--- src/rtl/tmds_gearbox_sequencer.sv ---
// rtl/tmds_gearbox_sequencer.sv - TMDS 10:5 gearbox with priming FIFO and underflow filler
module tmds_gearbox_sequencer #(
    parameter int         FIFO_DEPTH  = 4,
    parameter int         PRIME_LEVEL = 2,
    parameter logic [9:0] IDLE_SYMBOL = 10'b1101010100
) (
    input  logic        clkLoad,
    input  logic        nReset,
    input  logic        enable,
    input  logic        symbolValid,
    output logic        symbolReady,
    input  logic [9:0]  symbol0,
    input  logic [9:0]  symbol1,
    input  logic [9:0]  symbol2,
    output logic        loadStrobe,
    output logic [4:0]  serialData0,
    output logic [4:0]  serialData1,
    output logic [4:0]  serialData2,
    output logic        underflow,
    output logic [15:0] underflowCount
);

    localparam int AW = $clog2(FIFO_DEPTH);
    localparam int CW = AW + 1;
    localparam logic [CW-1:0] PRIME_CNT = CW'(PRIME_LEVEL);
    localparam logic [CW-1:0] FULL_CNT  = CW'(FIFO_DEPTH);

    typedef enum logic [1:0] {ST_IDLE, ST_PRIME, ST_RUN} state_t;

    state_t        state_q, state_d;
    logic          phase_q, phase_d;
    logic [AW-1:0] wr_ptr_q, wr_ptr_d, rd_ptr_q, rd_ptr_d;
    logic [CW-1:0] count_q, count_d;
    logic [29:0]   cur_q, cur_d;
    logic          ready_q, ready_d;
    logic          load_q, load_d;
    logic [14:0]   sd_q, sd_d;
    logic          underflow_q, underflow_d;
    logic [15:0]   underflow_count_q, underflow_count_d;
    logic [29:0]   mem_q [FIFO_DEPTH];
    logic          push, pop;

    always_comb begin
        push              = symbolValid && ready_q;
        pop               = 1'b0;
        state_d           = state_q;
        phase_d           = phase_q;
        cur_d             = cur_q;
        load_d            = 1'b0;
        sd_d              = '0;
        underflow_d       = 1'b0;
        underflow_count_d = underflow_count_q;
        case (state_q)
            ST_IDLE: begin
                if (enable) state_d = ST_PRIME;
            end
            ST_PRIME: begin
                if (!enable) begin
                    state_d = ST_IDLE;
                end else if (count_q >= PRIME_CNT) begin
                    state_d = ST_RUN;
                    phase_d = 1'b1;
                end
            end
            ST_RUN: begin
                phase_d = !phase_q;
                if (!phase_q) begin
                    load_d = 1'b1;
                    sd_d   = {cur_q[24:20], cur_q[14:10], cur_q[4:0]};
                end else begin
                    // load_q is low only on the first RUN cycle, when cur holds no symbol yet
                    if (load_q) begin
                        load_d = 1'b1;
                        sd_d   = {cur_q[29:25], cur_q[19:15], cur_q[9:5]};
                    end
                    if (!enable) begin
                        state_d = ST_IDLE;
                    end else if (count_q != '0) begin
                        pop   = 1'b1;
                        cur_d = mem_q[rd_ptr_q];
                    end else begin
                        cur_d       = {IDLE_SYMBOL, IDLE_SYMBOL, IDLE_SYMBOL};
                        underflow_d = 1'b1;
                        if (underflow_count_q != 16'hFFFF)
                            underflow_count_d = underflow_count_q + 16'd1;
                    end
                end
            end
            default: state_d = ST_IDLE;
        endcase

        wr_ptr_d = push ? wr_ptr_q + AW'(1) : wr_ptr_q;
        rd_ptr_d = pop  ? rd_ptr_q + AW'(1) : rd_ptr_q;
        count_d  = count_q + CW'(push) - CW'(pop);
        if (state_d == ST_IDLE) begin
            wr_ptr_d = '0;
            rd_ptr_d = '0;
            count_d  = '0;
            phase_d  = 1'b0;
            cur_d    = '0;
        end
        ready_d = (state_d != ST_IDLE) && (count_d != FULL_CNT);
    end

    always_ff @(posedge clkLoad) begin
        if (!nReset) begin
            state_q           <= ST_IDLE;
            phase_q           <= 1'b0;
            wr_ptr_q          <= '0;
            rd_ptr_q          <= '0;
            count_q           <= '0;
            cur_q             <= '0;
            ready_q           <= 1'b0;
            load_q            <= 1'b0;
            sd_q              <= '0;
            underflow_q       <= 1'b0;
            underflow_count_q <= '0;
        end else begin
            state_q           <= state_d;
            phase_q           <= phase_d;
            wr_ptr_q          <= wr_ptr_d;
            rd_ptr_q          <= rd_ptr_d;
            count_q           <= count_d;
            cur_q             <= cur_d;
            ready_q           <= ready_d;
            load_q            <= load_d;
            sd_q              <= sd_d;
            underflow_q       <= underflow_d;
            underflow_count_q <= underflow_count_d;
        end
    end

    always_ff @(posedge clkLoad) begin
        if (push) mem_q[wr_ptr_q] <= {symbol2, symbol1, symbol0};
    end

    assign symbolReady    = ready_q;
    assign loadStrobe     = load_q;
    assign serialData0    = sd_q[4:0];
    assign serialData1    = sd_q[9:5];
    assign serialData2    = sd_q[14:10];
    assign underflow      = underflow_q;
    assign underflowCount = underflow_count_q;

endmodule

--- config.mk ---
export PLATFORM = asap7
export DESIGN_NAME = tmds_gearbox_sequencer
export DESIGN_NICKNAME = d
export VERILOG_FILES = /design/src/rtl/tmds_gearbox_sequencer.sv
export SDC_FILE = /design/constraint.sdc
export NUM_CORES = 1
export LEC_CHECK = 0
export ABC_AREA = 1
export BUFFER_PORTS_ARGS = -buffer_cell BUFx2_ASAP7_75t_R
export CORE_MARGIN = 1
export CORE_UTILIZATION = 50
export CORNER = BC
export DETAILED_ROUTE_END_ITERATION = 12
export GPL_TIMING_DRIVEN = 0
export PLACE_DENSITY = 0.7
export SETUP_SLACK_MARGIN = 10.0
export SYNTH_ARGS = -nofsm -noshare
export SYNTH_HDL_FRONTEND = slang
export SYNTH_SLANG_ARGS = --single-unit
--- constraint.sdc ---
# times in ps, capacitances in fF
create_clock -name clkLoad -period 550 [get_ports clkLoad]
set_input_delay 55 -clock clkLoad [delete_from_list [all_inputs] [get_ports clkLoad]]
set_output_delay 55 -clock clkLoad [all_outputs]
set_load 0.5 [all_outputs]
==> results of run 1 <==
## kinds of logic after synthesis
| logic type | count (synthesis) | synth area share |
|---|---|---|
| DFF | 196 | 0.447 |
| AOI/OAI and AO/OA | 292 | 0.248 |
| adders and majority gates | 1 | 0.00160 |
| xor gates and xnor gates | 11 | 0.0140 |
| buffers and inverters | 149 | 0.0682 |
| and+or+nand+nor | 313 | 0.221 |
## sequential cells by signal, summed over array words and instances, names as in the netlist, 2 cells and up, named ones only
register        count
wr_ptr_q            2
mem_q             120
cur_q              30
count_q             3
state_q             2
underflowCount     16
rd_ptr_q            2
sd_q               15
## area by class of cell
cell class | count | area (um^2)
plain buffers | 62 | 4.77
clock buffers | 27 | 5.60
clock inverters | 5 | 0.729
fillers | 1352 | 107
inverters | 87 | 3.95
multi-input cells | 617 | 61.9
flip-flops and latches | 196 | 57.2
well taps | 116 | 3.38
repair buffers | 67 | 4.88
## layer usage
| layer | vias to the layer above | share of wire | track usage | wire (um) |
|---|---|---|---|---|
| M7 | - | 0 | 0 | 0 |
| M6 | 0 | 0 | 0 | 0 |
| M5 | 0 | 0.019 | 0.0206 | 46 |
| M4 | 47 | 0.073 | 0.0238 | 178 |
| M3 | 320 | 0.48 | 0.182 | 1160 |
| M2 | 4417 | 0.43 | 0.228 | 1060 |
| M1 | 3302 | - | - | - |
## worst max-delay path: stages, from the launching register on
cell and delay (ps):
DFFHQNx1 42, INVx2 11, NAND2x2 16, NOR2x2 27
NAND2x2 25, XOR2x1 25, NOR2x1 13, FAx1 32
INVx1 14, AOI21x1 11, AOI21x1 9
## stage by stage
stage               hold slack, ps  total power [uW]  std cells
floorplan                     38.0               763        962
global placement              39.3               785       1145
detailed placement            39.3               786       1145
CTS                           6.64              1270       1177
global route                  4.97              1290       1177
finish                        7.91              1270       1177
## power by group
part | total, uW | leakage (uW) | switching, uW | internal, uW
sequential | 623 | 0.0293 | 32.0 | 591
combinational | 147 | 0.0553 | 53.9 | 93.1
clock | 497 | 0.00576 | 206 | 291
## cells in the mapped netlist, types with 10 or more instances
cell      count
AO22x1       15
DFFHQNx1    196
INVx1        81
AOI21x1      32
NOR2x1       42
AND2x2       53
NAND2x1     193
AO32x1       15
BUFx2        57
AOI221x1     15
OA21x2      139
OAI21x1      10
AO21x1       66
## path summary, 6_finish.rpt
| kind | to | slack [ps] | cells after the start |
|---|---|---|---|
| min | mem_q[1][12] | 8 | 2 |
| max reg2reg | symbolReady | 310 | 10 |
| min reg2reg | underflowCount[11] | 39 | 1 |
| max | symbolReady | 310 | 10 |
==> flow_summary_export.csv, run 1 <==
group,metric,value,unit
synthesis,syn_avg_cell_area,0.133,um^2
hold_path,min_path_type,"in -> reg",
place,io_buffers,67,
synthesis,yosys_warnings,1,
clocking,cts_resized,0,
place,dpl_cell_area,136,um^2
routing,wl_per_cell,2.07,um
routing,first_pass_iters,4,
global_routing,grt_pass1_wl,3820,um
global_routing,grt_pass1_vias,7514,
clocking,clkSinkCount,196,
layout,fin_nets,1083,
worst_setup_path,cp-end-kind,"register",
clocking,cts_hold_buf,0,
die,dieArea,324,um^2
die,fp.dieH,18.0,um
timing,rsz0062_at_grt,"no",
synthesis,synthArstFlopShare,0,
timing,clock_skew,5.23,ps
clocking,cts_buffers,17,
layout,drive_above_1_share,0.355,
place,detailed_place_hpwl,1730,um
place,gp_congestion,0.542,
die,num_io_pins,68,
layout,layout_common_cells,"196 x DFFHQNx1, 193 x NAND2x1, 139 x OA21x2",
die,dieWidth,18.0,um
routing,vias_per_cell,6.87,
timing,slew_viol_final,0,
global_routing,overflow,0,
worst_setup_path,crit_fanout,10,
clocking,clockBufferDepth,2,
clocking,cts_tree,"built",
worst_setup_path,crit_type,"reg -> reg",
die,core_area,249,um^2
layout,final_util,0.571,
synthesis,synth-seq-cells,196,
routing,drt_wl_total,2440,um
die,initial_core_util,0.512,
status,status,"finished clean",
global_routing,grt_util_all_layers,0.0928,
worst_setup_path,critPathLaunchType,"register",
clocking,cts_setup_buffers,0,
synthesis,yosysSeqAreaShare,0.447,
clocking,htreeDepth,4,
timing,finalCriticalPeriod,240,ps
die,row_count,58,
clocking,clock_latency,64,ps
worst_setup_path,r2r-start,"state_q[1]",
timing,fmax,4170,MHz
place,dp_worst_setup_slack,294,ps
routing,vias,8086,
synthesis,synth_cell_types,29,
worst_setup_path,worstPathRequired,603,ps
clocking,clock-root-buffer,"BUFx4",
timing,layout_setup_ws,310,ps
timing,fin_setup_tns,0,ps
timing,setup_violations,0,
synthesis,yosys-top-cells-area,"DFFHQNx1 45%, NAND2x1 13%, OA21x2 11%, AO21x1 4.5%, AND2x2 3.6%",
global_routing,grt_max_degree,17,
synthesis,synth_largest_area_cell,"DFFHQNx1",
worst_setup_path,critical_path.startpoint,"state_q[1]",
synthesis,syn_inst,962,
clocking,clk_pin_slew,16,ps
flow_run,drv_cap,0,
pwr,leakage,0.0904,uW
synthesis,yosysTopAreaCellShare,0.447,
timing,worstMarginPinSlew,52.7,ps
timing,relSlewSlack,0.835,
synthesis,synth_area,128,um^2
layout,final_common_cell,"DFFHQNx1",
routing,antenna_left,0,
synthesis,syn-num-nets,997,
layout,syn_to_final_growth,11.4,%
synthesis,synth_flop_cell,"DFFHQNx1",
pwr,ir_drop,2.91,mV
routing,remaining_drc_errors,0,
layout,stdcell_area,142,um^2
routing,drtIter0Drc,129,
timing,layout_worst_path_cycle_share,0.436,
timing,hold_violations,0,
layout,antennaDiodeCount,0,
hold_path,hp-start,"symbol1[2]",
pwr,power.density,8890,nW/um^2
worst_setup_path,cp.arrival,292,ps
Power figures use the tool's default switching activity.
==> run 2: changes to the inputs <==
--- a/config.mk
+++ b/config.mk
@@ -5,7 +5,7 @@
 export SDC_FILE = /design/constraint.sdc
 export NUM_CORES = 1
 export LEC_CHECK = 0
-export ABC_AREA = 1
+export ABC_AREA = 0
 export BUFFER_PORTS_ARGS = -buffer_cell BUFx2_ASAP7_75t_R
 export CORE_MARGIN = 1
 export CORE_UTILIZATION = 50
==> constraint.sdc (replaced) <==
# times in ps, capacitances in fF
create_clock -name clkLoad -period 240 [get_ports clkLoad]
set_input_delay 24 -clock clkLoad [delete_from_list [all_inputs] [get_ports clkLoad]]
set_output_delay 24 -clock clkLoad [all_outputs]
set_load 0.5 [all_outputs]
==> flow_summary_export.csv, run 2 <==
group,metric,value,unit
routing,drtIter0Drc,211,
flow_run,drv_cap,0,
layout,n_fill_cell,1267,
pwr,pwr-share-seq,0.469,
die,dieWidth,17.7,um
layout,layout_common_cells,"236 x BUFx2, 193 x DFFHQNx1, 158 x NOR2x1",
routing,wl_per_cell,2.00,um
routing,m4_length,198,um
synthesis,yosys_warnings,1,
worst_setup_path,crit_family,"XOR/XNOR gates",
worst_setup_path,crit_fanout,5,
layout,fin_nets,1201,
global_routing,grt_pass1_vias,7923,
pwr,power.density,20400,nW/um^2
clocking,htreeDepth,4,
routing,vias_per_cell,6.84,
layout,final_common_cell,"BUFx2",
pwr,combPwrFrac,0.105,
routing,drt_wl_total,2580,um
worst_setup_path,crit_type,"reg -> reg",
synthesis,synth_cell_types,29,
worst_setup_path,critPathLaunchType,"register",
clocking,clock-root-buffer,"BUFx4",
timing,rsz0062_at_grt,"yes",
synthesis,syn-num-nets,998,
global_routing,grt_max_degree,19,
synthesis,synth-seq-cells,196,
die,num_io_pins,68,
worst_setup_path,cp-end-kind,"register",
worst_setup_path,cpMostUsedCell,"XNOR2x2",
synthesis,yosysMostFrequentCell,"DFFHQNx1",
global_routing,grt_pass1_wl,4000,um
worst_setup_path,crit_chain,"INVx3, AND5x2, XOR2x2, NOR2x1, FAx1, XNOR2x2, XNOR2x2, NAND2x1, OA21x2",
timing,relSlewSlack,0.835,
pwr,intPower,2330,uW
timing,worstMarginPinSlew,52.9,ps
routing,wl_m2,1100,um
clocking,clockBufferDepth,2,
routing,first_pass_iters,4,
layout,largest_reg_flops,120,
synthesis,synthArstFlopShare,0,
timing,hold_violations,0,
place,detailed_place_hpwl,1750,um
worst_setup_path,worstPathRequired,294,ps
synthesis,yosys-top-cells-area,"DFFHQNx1 46%, NOR2x1 11%, AO21x1 8.8%, OA211x2 7.9%, NAND2x1 4.7%",
synthesis,synthTopCellsByCount,"196 x DFFHQNx1, 158 x NOR2x1, 124 x AO21x1, 120 x INVx1, 83 x OA211x2",
clocking,clk_pin_slew,15,ps
routing,route.m3.wl,1230,um
global_routing,overflow,0,
hold_path,min_path_type,"in -> reg",
place,io_buffers,65,
timing,layout_worst_path_cycle_share,0.983,
layout,drive_above_1_share,0.385,
timing,layout_setup_ws,4.10,ps
place,gp_congestion,0.578,
synthesis,synth_largest_area_cell,"DFFHQNx1",
pwr,p_switching,696,uW
place,dp_worst_setup_slack,-31.3,ps
die,initial_core_util,0.511,
routing,vias,8849,
timing,slew_viol_final,0,
clocking,cts_buffers,17,
synthesis,syn_avg_cell_area,0.128,um^2
pwr,p_sw_frac,0.230,
layout,syn_to_final_growth,20.8,%
die,fp.dieH,17.7,um
timing,whs,1.62,ps
status,status,"finished clean",
pwr,ir_drop,6.66,mV
synthesis,synth_flop_cell,"DFFHQNx1",
pwr,leakage,0.0958,uW
timing,setup_violations,0,
clocking,cts_tree,"built",
worst_setup_path,crit_buf_inv,1,
die,dieArea,313,um^2
pwr,clkPwrFrac,0.426,
layout,largest-register,"mem_q",
clocking,clkSinkCount,196,
die,row_count,57,
worst_setup_path,crit_path_max_incr_delay,47,ps
synthesis,synth_area,123,um^2
routing,antenna_left,0,
synthesis,yosysSeqAreaShare,0.464,
layout,antennaDiodeCount,0,
worst_setup_path,cp.arrival,290,ps
die,core_area,241,um^2
timing,clock_skew,4.75,ps
timing,fmax,4240,MHz
synthesis,syn_inst,963,
synthesis,yosysTopAreaCellShare,0.464,
global_routing,grt_util_all_layers,0.0992,
routing,remaining_drc_errors,0,
clocking,clock_latency,65,ps
worst_setup_path,cp_slowest_cell,"DFFHQNx2",
timing,finalCriticalPeriod,236,ps
-- run 2: cell types whose count changed after synthesis, sizes merged, moves of 41 or more --
| cell | delta |
|---|---|
| AO21 | +58 |
| AND2 | -41 |
| NOR2 | +113 |
| OA21 | -85 |
| OA211 | +83 |
| NAND2 | -131 |
-- run 2: power by group through the flow --
stage / sequential (uW) / clock, uW / combinational [uW]
2_1_floorplan: 1450 / 0 / 234
3_3_place_gp: 1460 / 0 / 268
3_5_place_dp: 1460 / 0 / 270
6_report: 1420 / 1290 / 320
4_1_cts: 1420 / 1300 / 317
5_1_grt: 1420 / 1330 / 336
-- run 2: cell families (layout without fill, tap and decap cells) --
family                   count (synthesis)  in the layout  share of synthesized area
XOR/XNOR                                 9              9                     0.0117
AO/OA/AOI/OAI                          270            270                      0.220
AND/OR/NAND/NOR                        302            302                      0.222
flip-flops                             196            196                      0.464
adder cells (fa/ha/maj)                  1              1                    0.00166
buffers and inverters                  185            401                     0.0811
-- run 2: path summary, 6_finish.rpt --
check                          start            endpoint  slack [ps]  cells past startpoint
setup / recovery          state_q[1]         symbolReady           4                      9
hold / removal            symbol1[9]        mem_q[0][19]           2                      4
setup reg to reg          state_q[1]         symbolReady           4                      9
hold reg to reg   underflowCount[13]  underflowCount[13]          39                      1
-- run 2: layout make-up --
cell class              count  area, um^2  area share
repair buffers            184        13.6      0.0916
flip-flops and latches    196        57.2       0.384
multi-input cells         582        56.4       0.379
clock inverters             8        1.74      0.0117
plain buffers              65        5.00      0.0336
inverters                 120        5.29      0.0356
well taps                 114        3.32      0.0223
clock buffers              24        6.23      0.0418
-- run 2: stage by stage --
stage | instance area [um^2] | setup TNS, ps | util | total power, uW | instances
global route | 149 | -2.32 | 0.618 | 3090 | 1293
finish | 149 | 0 | 0.618 | 3030 | 1293
detailed placement | 131 | -65.4 | 0.545 | 1730 | 1142
CTS | 148 | 0 | 0.614 | 3040 | 1285
floorplan | 123 | -25.1 | - | 1690 | 963
global placement | 131 | -59.7 | 0.545 | 1730 | 1142
-- run 2: timing repair --
item                                    4_1_cts  5_1_grt
hold buffers                                103        5
pin swaps                                     4        2
gates resized for setup                       8        2
endpoints found under the setup margin        3        6
endpoints found under the hold margin       135       15
setup buffers                                 8        3
-- run 2: worst register-to-register path: cells and delay by family (launching register included) --
family | cells | stage delay, ps
XOR/XNOR | 3 | 80
adder cells (fa/ha/maj) | 1 | 19
AND/OR/NAND/NOR | 3 | 52
flip-flops | 1 | 47
AO/OA/AOI/OAI | 1 | 18
buffers and inverters | 1 | 11
-- run 2: per-layer routing --
| metal | track usage | part of all wire |
|---|---|---|
| M7 | 0 | 0 |
| M6 | 0 | 0 |
| M5 | 0.0235 | 0.021 |
| M4 | 0.0193 | 0.077 |
| M3 | 0.195 | 0.48 |
| M2 | 0.246 | 0.42 |
